--- src/rtl/pcnn_ctrl_if.sv ---
// Handshake and strobe bundle between the PCNN sequencer and the convolution datapath.
//   start, pix_valid, out_ready : commands and handshakes into the sequencer
//   busy, done, phase           : job status out of the sequencer
//   pix_ready, out_valid        : input-beat / output-result handshake halves
//   clr .. sftcclr              : datapath clears
//   mull, addl, resultl, outl   : datapath register loads
//   rl, cl, sftrl, sftcl        : datapath counter increments
//   l, fl                       : image / filter memory write enables
// modport master is the sequencer side, modport slave the datapath/host side.
interface pcnn_ctrl_if;
    logic       start;
    logic       busy;
    logic       done;
    logic [2:0] phase;
    logic       pix_valid;
    logic       pix_ready;
    logic       out_valid;
    logic       out_ready;
    logic       clr;
    logic       rclr;
    logic       cclr;
    logic       sftrclr;
    logic       sftcclr;
    logic       mull;
    logic       addl;
    logic       resultl;
    logic       outl;
    logic       rl;
    logic       cl;
    logic       sftrl;
    logic       sftcl;
    logic       l;
    logic       fl;

    modport master (
        input  start, pix_valid, out_ready,
        output busy, done, phase, pix_ready, out_valid,
        output clr, rclr, cclr, sftrclr, sftcclr,
        output mull, addl, resultl, outl,
        output rl, cl, sftrl, sftcl, l, fl
    );

    modport slave (
        output start, pix_valid, out_ready,
        input  busy, done, phase, pix_ready, out_valid,
        input  clr, rclr, cclr, sftrclr, sftcclr,
        input  mull, addl, resultl, outl,
        input  rl, cl, sftrl, sftcl, l, fl
    );
endinterface

--- src/rtl/pcnn_ctrl.sv ---
// Sequencing FSM for the PCNN convolution datapath.
// Loads an As x As image and an Fs x Fs filter, runs the multiply-accumulate loop over
// every output window, then drains the Os x Os results through a valid/ready handshake.
// The datapath r, c, sftr and sftc counters are mirrored here, so every strobe is a pure
// decode of state, mirrored counters and handshake inputs.
//   clk_i  : clock, rising edge
//   rst_ni : asynchronous active-low reset
//   bus_io : pcnn_ctrl_if master modport (commands, handshakes, datapath strobes)
module pcnn_ctrl #(
    parameter int unsigned As  = 6,
    parameter int unsigned Fs  = 3,
    parameter int unsigned Str = 1,
    parameter int unsigned Zp  = 0
) (
    input  logic        clk_i,
    input  logic        rst_ni,
    pcnn_ctrl_if.master bus_io
);

    localparam int unsigned Os   = ((As + 2 * Zp - Fs) / Str) + 1;
    localparam int unsigned MaxA = (As > Fs) ? As : Fs;
    localparam int unsigned MaxN = (MaxA > Os) ? MaxA : Os;
    localparam int unsigned CntW = (MaxN > 1) ? $clog2(MaxN) : 1;

    localparam logic [CntW-1:0] AsLast = CntW'(As - 1);
    localparam logic [CntW-1:0] FsLast = CntW'(Fs - 1);
    localparam logic [CntW-1:0] OsLast = CntW'(Os - 1);

    if (Zp != 0) begin : gen_zp_unsupported
        $error("pcnn_ctrl: zero padding is not supported in this revision");
    end

    typedef enum logic [3:0] {
        StIdle,
        StInit,
        StLda,
        StLdf,
        StClr,
        StMul,
        StAdd,
        StWr,
        StOld,
        StOvld,
        StDone
    } state_e;

    state_e          state_q, state_d;
    logic [CntW-1:0] r_q, r_d;
    logic [CntW-1:0] c_q, c_d;
    logic [CntW-1:0] sftr_q, sftr_d;
    logic [CntW-1:0] sftc_q, sftc_d;

    logic       busy, done, pix_ready, out_valid;
    logic [2:0] phase;
    logic       clr, rclr, cclr, sftrclr, sftcclr;
    logic       mull, addl, resultl, outl;
    logic       rl, cl, sftrl, sftcl, l, fl;
    logic [4:0] step;

    // One row-major step over an n x n grid held in (r, c).
    // Returns {rclr, cclr, rl, cl, last}; last marks the step off the final cell.
    function automatic logic [4:0] step_rc(input logic [CntW-1:0] r,
                                           input logic [CntW-1:0] c,
                                           input logic [CntW-1:0] last_idx);
        logic [4:0] s;
        s = '0;
        if (c != last_idx) begin
            s[1] = 1'b1;
        end else if (r != last_idx) begin
            s[3] = 1'b1;
            s[2] = 1'b1;
        end else begin
            s[4] = 1'b1;
            s[3] = 1'b1;
            s[0] = 1'b1;
        end
        return s;
    endfunction

    always_comb begin
        state_d   = state_q;
        busy      = (state_q != StIdle);
        done      = 1'b0;
        pix_ready = 1'b0;
        out_valid = 1'b0;
        phase     = 3'd0;
        clr       = 1'b0;
        rclr      = 1'b0;
        cclr      = 1'b0;
        sftrclr   = 1'b0;
        sftcclr   = 1'b0;
        mull      = 1'b0;
        addl      = 1'b0;
        resultl   = 1'b0;
        outl      = 1'b0;
        rl        = 1'b0;
        cl        = 1'b0;
        sftrl     = 1'b0;
        sftcl     = 1'b0;
        l         = 1'b0;
        fl        = 1'b0;
        step      = '0;

        unique case (state_q)
            StIdle: begin
                if (bus_io.start) begin
                    state_d = StInit;
                end
            end
            StInit: begin
                phase   = 3'd1;
                clr     = 1'b1;
                rclr    = 1'b1;
                cclr    = 1'b1;
                sftrclr = 1'b1;
                sftcclr = 1'b1;
                state_d = StLda;
            end
            StLda: begin
                phase     = 3'd1;
                pix_ready = 1'b1;
                if (bus_io.pix_valid) begin
                    l                     = 1'b1;
                    step                  = step_rc(r_q, c_q, AsLast);
                    {rclr, cclr, rl, cl}  = step[4:1];
                    if (step[0]) begin
                        state_d = StLdf;
                    end
                end
            end
            StLdf: begin
                phase     = 3'd2;
                pix_ready = 1'b1;
                if (bus_io.pix_valid) begin
                    fl                    = 1'b1;
                    step                  = step_rc(r_q, c_q, FsLast);
                    {rclr, cclr, rl, cl}  = step[4:1];
                    if (step[0]) begin
                        state_d = StClr;
                    end
                end
            end
            StClr: begin
                phase   = 3'd3;
                clr     = 1'b1;
                state_d = StMul;
            end
            StMul: begin
                phase   = 3'd3;
                mull    = 1'b1;
                state_d = StAdd;
            end
            StAdd: begin
                phase                 = 3'd3;
                addl                  = 1'b1;
                step                  = step_rc(r_q, c_q, FsLast);
                {rclr, cclr, rl, cl}  = step[4:1];
                state_d               = step[0] ? StWr : StMul;
            end
            StWr: begin
                phase   = 3'd3;
                resultl = 1'b1;
                state_d = StClr;
                if (sftc_q != OsLast) begin
                    sftcl = 1'b1;
                end else if (sftr_q != OsLast) begin
                    sftcclr = 1'b1;
                    sftrl   = 1'b1;
                end else begin
                    sftrclr = 1'b1;
                    sftcclr = 1'b1;
                    state_d = StOld;
                end
            end
            StOld: begin
                // r, c index the result array here; they were cleared after the last tap.
                phase   = 3'd4;
                outl    = 1'b1;
                state_d = StOvld;
            end
            StOvld: begin
                phase     = 3'd4;
                out_valid = 1'b1;
                if (bus_io.out_ready) begin
                    step                  = step_rc(r_q, c_q, OsLast);
                    {rclr, cclr, rl, cl}  = step[4:1];
                    state_d               = step[0] ? StDone : StOld;
                end
            end
            StDone: begin
                phase   = 3'd4;
                done    = 1'b1;
                state_d = StIdle;
            end
            default: begin
                state_d = StIdle;
            end
        endcase
    end

    // Mirror of the datapath counters: the same strobes that drive the datapath update them.
    always_comb begin
        r_d = r_q;
        if (rclr) begin
            r_d = '0;
        end else if (rl) begin
            r_d = r_q + CntW'(1);
        end
        c_d = c_q;
        if (cclr) begin
            c_d = '0;
        end else if (cl) begin
            c_d = c_q + CntW'(1);
        end
        sftr_d = sftr_q;
        if (sftrclr) begin
            sftr_d = '0;
        end else if (sftrl) begin
            sftr_d = sftr_q + CntW'(1);
        end
        sftc_d = sftc_q;
        if (sftcclr) begin
            sftc_d = '0;
        end else if (sftcl) begin
            sftc_d = sftc_q + CntW'(1);
        end
    end

    always_ff @(posedge clk_i or negedge rst_ni) begin
        if (!rst_ni) begin
            state_q <= StIdle;
            r_q     <= '0;
            c_q     <= '0;
            sftr_q  <= '0;
            sftc_q  <= '0;
        end else begin
            state_q <= state_d;
            r_q     <= r_d;
            c_q     <= c_d;
            sftr_q  <= sftr_d;
            sftc_q  <= sftc_d;
        end
    end

    assign bus_io.busy      = busy;
    assign bus_io.done      = done;
    assign bus_io.phase     = phase;
    assign bus_io.pix_ready = pix_ready;
    assign bus_io.out_valid = out_valid;
    assign bus_io.clr       = clr;
    assign bus_io.rclr      = rclr;
    assign bus_io.cclr      = cclr;
    assign bus_io.sftrclr   = sftrclr;
    assign bus_io.sftcclr   = sftcclr;
    assign bus_io.mull      = mull;
    assign bus_io.addl      = addl;
    assign bus_io.resultl   = resultl;
    assign bus_io.outl      = outl;
    assign bus_io.rl        = rl;
    assign bus_io.cl        = cl;
    assign bus_io.sftrl     = sftrl;
    assign bus_io.sftcl     = sftcl;
    assign bus_io.l         = l;
    assign bus_io.fl        = fl;

endmodule

--- src/flat_wrapper.sv ---
// flat-port wrapper written by rule: the top's interface ports become plain ports
module pcnn_ctrl_flat 
#(
    parameter int unsigned As  = 6,
    parameter int unsigned Fs  = 3,
    parameter int unsigned Str = 1,
    parameter int unsigned Zp  = 0
)
  (clk_i, rst_ni, bus_io_start, bus_io_pix_valid, bus_io_out_ready, bus_io_busy, bus_io_done, bus_io_phase, bus_io_pix_ready, bus_io_out_valid, bus_io_clr, bus_io_rclr, bus_io_cclr, bus_io_sftrclr, bus_io_sftcclr, bus_io_mull, bus_io_addl, bus_io_resultl, bus_io_outl, bus_io_rl, bus_io_cl, bus_io_sftrl, bus_io_sftcl, bus_io_l, bus_io_fl);
  pcnn_ctrl_if bus_io_i ();
  input  logic clk_i;
  input  logic rst_ni;
  input wire logic [$bits(bus_io_i.start)-1:0] bus_io_start;
  input wire logic [$bits(bus_io_i.pix_valid)-1:0] bus_io_pix_valid;
  input wire logic [$bits(bus_io_i.out_ready)-1:0] bus_io_out_ready;
  output wire logic [$bits(bus_io_i.busy)-1:0] bus_io_busy;
  output wire logic [$bits(bus_io_i.done)-1:0] bus_io_done;
  output wire logic [$bits(bus_io_i.phase)-1:0] bus_io_phase;
  output wire logic [$bits(bus_io_i.pix_ready)-1:0] bus_io_pix_ready;
  output wire logic [$bits(bus_io_i.out_valid)-1:0] bus_io_out_valid;
  output wire logic [$bits(bus_io_i.clr)-1:0] bus_io_clr;
  output wire logic [$bits(bus_io_i.rclr)-1:0] bus_io_rclr;
  output wire logic [$bits(bus_io_i.cclr)-1:0] bus_io_cclr;
  output wire logic [$bits(bus_io_i.sftrclr)-1:0] bus_io_sftrclr;
  output wire logic [$bits(bus_io_i.sftcclr)-1:0] bus_io_sftcclr;
  output wire logic [$bits(bus_io_i.mull)-1:0] bus_io_mull;
  output wire logic [$bits(bus_io_i.addl)-1:0] bus_io_addl;
  output wire logic [$bits(bus_io_i.resultl)-1:0] bus_io_resultl;
  output wire logic [$bits(bus_io_i.outl)-1:0] bus_io_outl;
  output wire logic [$bits(bus_io_i.rl)-1:0] bus_io_rl;
  output wire logic [$bits(bus_io_i.cl)-1:0] bus_io_cl;
  output wire logic [$bits(bus_io_i.sftrl)-1:0] bus_io_sftrl;
  output wire logic [$bits(bus_io_i.sftcl)-1:0] bus_io_sftcl;
  output wire logic [$bits(bus_io_i.l)-1:0] bus_io_l;
  output wire logic [$bits(bus_io_i.fl)-1:0] bus_io_fl;
  assign bus_io_i.start = bus_io_start;
  assign bus_io_i.pix_valid = bus_io_pix_valid;
  assign bus_io_i.out_ready = bus_io_out_ready;
  assign bus_io_busy = bus_io_i.busy;
  assign bus_io_done = bus_io_i.done;
  assign bus_io_phase = bus_io_i.phase;
  assign bus_io_pix_ready = bus_io_i.pix_ready;
  assign bus_io_out_valid = bus_io_i.out_valid;
  assign bus_io_clr = bus_io_i.clr;
  assign bus_io_rclr = bus_io_i.rclr;
  assign bus_io_cclr = bus_io_i.cclr;
  assign bus_io_sftrclr = bus_io_i.sftrclr;
  assign bus_io_sftcclr = bus_io_i.sftcclr;
  assign bus_io_mull = bus_io_i.mull;
  assign bus_io_addl = bus_io_i.addl;
  assign bus_io_resultl = bus_io_i.resultl;
  assign bus_io_outl = bus_io_i.outl;
  assign bus_io_rl = bus_io_i.rl;
  assign bus_io_cl = bus_io_i.cl;
  assign bus_io_sftrl = bus_io_i.sftrl;
  assign bus_io_sftcl = bus_io_i.sftcl;
  assign bus_io_l = bus_io_i.l;
  assign bus_io_fl = bus_io_i.fl;
  pcnn_ctrl #(.As(As), .Fs(Fs), .Str(Str), .Zp(Zp)) u_core (.clk_i(clk_i), .rst_ni(rst_ni), .bus_io(bus_io_i));
endmodule
--- config.mk ---
export PLATFORM = asap7
export DESIGN_NAME = pcnn_ctrl_flat
export DESIGN_NICKNAME = d
export VERILOG_FILES = /design/src/rtl/pcnn_ctrl_if.sv /design/src/rtl/pcnn_ctrl.sv /design/src/flat_wrapper.sv
export SDC_FILE = /design/constraint.sdc
export NUM_CORES = 1
export LEC_CHECK = 0
export ABC_AREA = 0
export BUFFER_PORTS_ARGS = -buffer_cell BUFx2_ASAP7_75t_R
export CORE_ASPECT_RATIO = 1.2
export CORE_UTILIZATION = 52
export CORNER = TC
export CTS_BUF_LIST = BUFx2_ASAP7_75t_R BUFx4_ASAP7_75t_R BUFx8_ASAP7_75t_R
export DETAILED_ROUTE_END_ITERATION = 8
export PLACE_DENSITY_LB_ADDON = 0.12
export SYNTH_ARGS = -nofsm -noshare
export SYNTH_HDL_FRONTEND = slang
export SYNTH_SLANG_ARGS = --single-unit
--- constraint.sdc ---
# times in ps, capacitances in fF
create_clock -name clk_i -period 343 [get_ports clk_i]
set_input_delay 68.6 -clock clk_i [delete_from_list [all_inputs] [get_ports clk_i]]
set_output_delay 68.6 -clock clk_i [all_outputs]
set_load 2 [all_outputs]
==> qor.csv <==
metric,value,unit
insertion_delay,45,ps
synth.avg_cell_area,0.123,um2
port_buffers,26,
rsz0062_at_grt,true,
required,274,ps
grt_pass1_wl,713,um
dieHeight,8.49,um
slowest_stage,DFFASRHQNx1,
pwr-share-clk,0.072,
power.density,19100,nW/um2
initial_utilization,0.549,
setup-violations-final,8,
comb_power_share,0.760,
ioPinCount,27,
arrival,325,ps
clkTransAtPathRegs,32,ps
whs,25.0,ps
async_flop_share,1.00,
dr.pass1.iters,2,
grt_usage,0.0906,
synthToLayoutAreaGrowth,50.0,%
cp-startpoint,u_core.state_q[1],
p_total,521,uW
outcome,finished with violations,
synth_warnings,1,
violations,negative setup slack,
final_area,27.3,um2
cts_buffers,3,
cts_tree,built,
fin_nets,247,
row_count,23,
dp_hpwl,320,um
ys_ff_latch,16,
dp_cells,253,
timing.rr.start,u_core.state_q[1],
switching_share,0.405,
antenna_left,0,
cts-root-buf,BUFx2,
synthMostInstantiatedCell,INVx1,
die_area,62.8,um2
critPathMaxFanout,6,
hold_viol,0,
slew_violations,0,
hp-class,primary input to asynchronous set/reset pin,
fin_cells,287,
dpl_worst_slack,-3.12,ps
yosysTopAreaCell,DFFASRHQNx1,
overflow,0,
wl_per_cell,1.56,um
leakagePower,25.7,nW
internal-power,310,uW
p_sw,211,uW
r2r_cells,7,
crit_path_end_kind,output pin,
netlist_top_cells_count,"22 x INVx1, 16 x DFFASRHQNx1, 15 x AND3x1",
fmax,2.54,GHz
clock_skew,4.23,ps
synth_ff_type,DFFASRHQNx1,
seqPwrFrac,0.168,
place.gp.congestion,0.494,
ys_seq_area_frac,0.333,
h-tree-depth,1,
drtIter0Drc,28,
drc,0,
utilization,0.823,
critical_path_class,flop to output pin,
core,33.2,um2
clkSinkCount,16,
vias_per_cell,5.92,
synth.distinct_cells,35,
first_global_vias,1608,
synth_area,18.2,um2
peakVddDrop,15500,uV
synthTopCellsByArea,"DFFASRHQNx1 33%, AND3x1 7.2%, OR3x1 5.8%",
cap_violations,0,
slew_headroom,0.772,
synth_cells,148,
vias,1700,
fillers,162,
antenna_cells,0,
routed_wl,449,um
grt_max_degree,17,
fin_crit_sh,1.15,
yosys.area.top_type_share,0.333,
finalSetupTns,-203,ps
worst_pin_slew,73.0,ps
fin_ws,-50.5,ps
critical-path-max-stage-delay,84,ps
cp_cell_sequence,"INVx1, AND4x1, AND3x1, NOR2x1, OA211x2, AND2x4, BUFx6f",
placed_area,23.7,um2
period_needed,394,ps
drive_gt1_frac,0.506,
fp.dieW,7.40,um
cts.path.max_buffers,2,
critPathLaunchType,flop,
## flip-flops by register name, indices dropped and copies added, names as in the netlist
name and cells:
u_core.state_q 4, u_core.c_q 3, u_core.r_q 3, u_core.sftc_q 3, u_core.sftr_q 3
## logic make-up after synthesis
logic type / Yosys count / share of synthesized area
XOR/XNOR: 2 / 0.0176
buffers and inverters: 31 / 0.102
other: 1 / 0.00240
AO/OA/AOI/OAI: 29 / 0.188
flip-flops: 16 / 0.333
AND/OR/NAND/NOR: 69 / 0.358
## power groups by stage
| stage | sequential (mW) | clock, mW | combinational, mW |
|---|---|---|---|
| floorplan | 0.0913 | 0 | 0.224 |
| global placement | 0.0883 | 0 | 0.311 |
| detailed placement | 0.0891 | 0 | 0.315 |
| CTS | 0.0875 | 0.0376 | 0.374 |
| global route | 0.0884 | 0.0391 | 0.410 |
| finish | 0.0873 | 0.0376 | 0.396 |
## critical path, delay by kind of cell (launching register included)
family / cells / cell delay, ps
and+or+nand+nor: 4 / 109
DFF: 1 / 84
AOI/OAI and AO/OA: 1 / 46
buffers and inverters: 2 / 39
## layer usage
layer  global-route usage  part of all wire  wire [um]  vias up
M3                  0.200              0.54        241       86
M6                      0                 0          0        0
M5                 0.0242             0.029         13        0
M4                 0.0250             0.094         42       15
M7                      0                 0          0        -
M1                      -                 -          -      675
M2                  0.187              0.34        152      924
## cell type report
class                      instances  area (um2)  area share
multi-input combinational        100        10.4       0.381
timing repair buffer              81        7.30       0.267
sequential                        16        6.07       0.222
tap                               46        1.34      0.0491
inverter                          24        1.12      0.0411
tie                               16       0.700      0.0256
clock buffer                       4       0.394      0.0144
## cells in the final DEF (no fill, tap or decap)
cell,n
AND2x2,9
AND2x4,1
AND3x1,14
AND3x2,2
AND4x1,5
AND5x1,1
AO21x1,6
AO21x2,2
AO221x1,1
AO31x2,1
AO32x1,1
AOI21x1,2
AOI221x1,1
BUFx2,20
BUFx3,56
BUFx6f,8
BUFx8,1
DFFASRHQNx1,16
INVx1,20
INVx2,3
INVx3,1
NAND2x1,5
NAND2x2,2
NAND3x1,2
NOR2x1,8
OA211x2,4
OA21x2,3
OA222x2,1
OAI21x1,7
OR2x2,4
OR2x6,1
OR3x1,11
OR3x2,1
OR4x1,1
OR5x1,2
TIEHIx1,16
XNOR2x2,1
XOR2x2,1
## what timing repair did
action | 4_1_cts | 5_1_grt
resized for setup | 20 | 4
endpoints found under the setup margin | 9 | 9
pin swaps | 17 | 13
hold buffers | 0 | 0
setup buffers | 22 | 11
## path summary, 6_finish.rpt
path	end	slack, ps
worst min-delay path	u_core.state_q[2]	25
worst max register to register	u_core.c_q[2]	28
min in group clk_i	u_core.state_q[2]	64
worst max-delay path	bus_io_rl	-51
max in group asynchronous	u_core.c_q[1]	296
worst min register to register	u_core.sftc_q[2]	66
No activity file was read; power rests on OpenSTA's default activity.
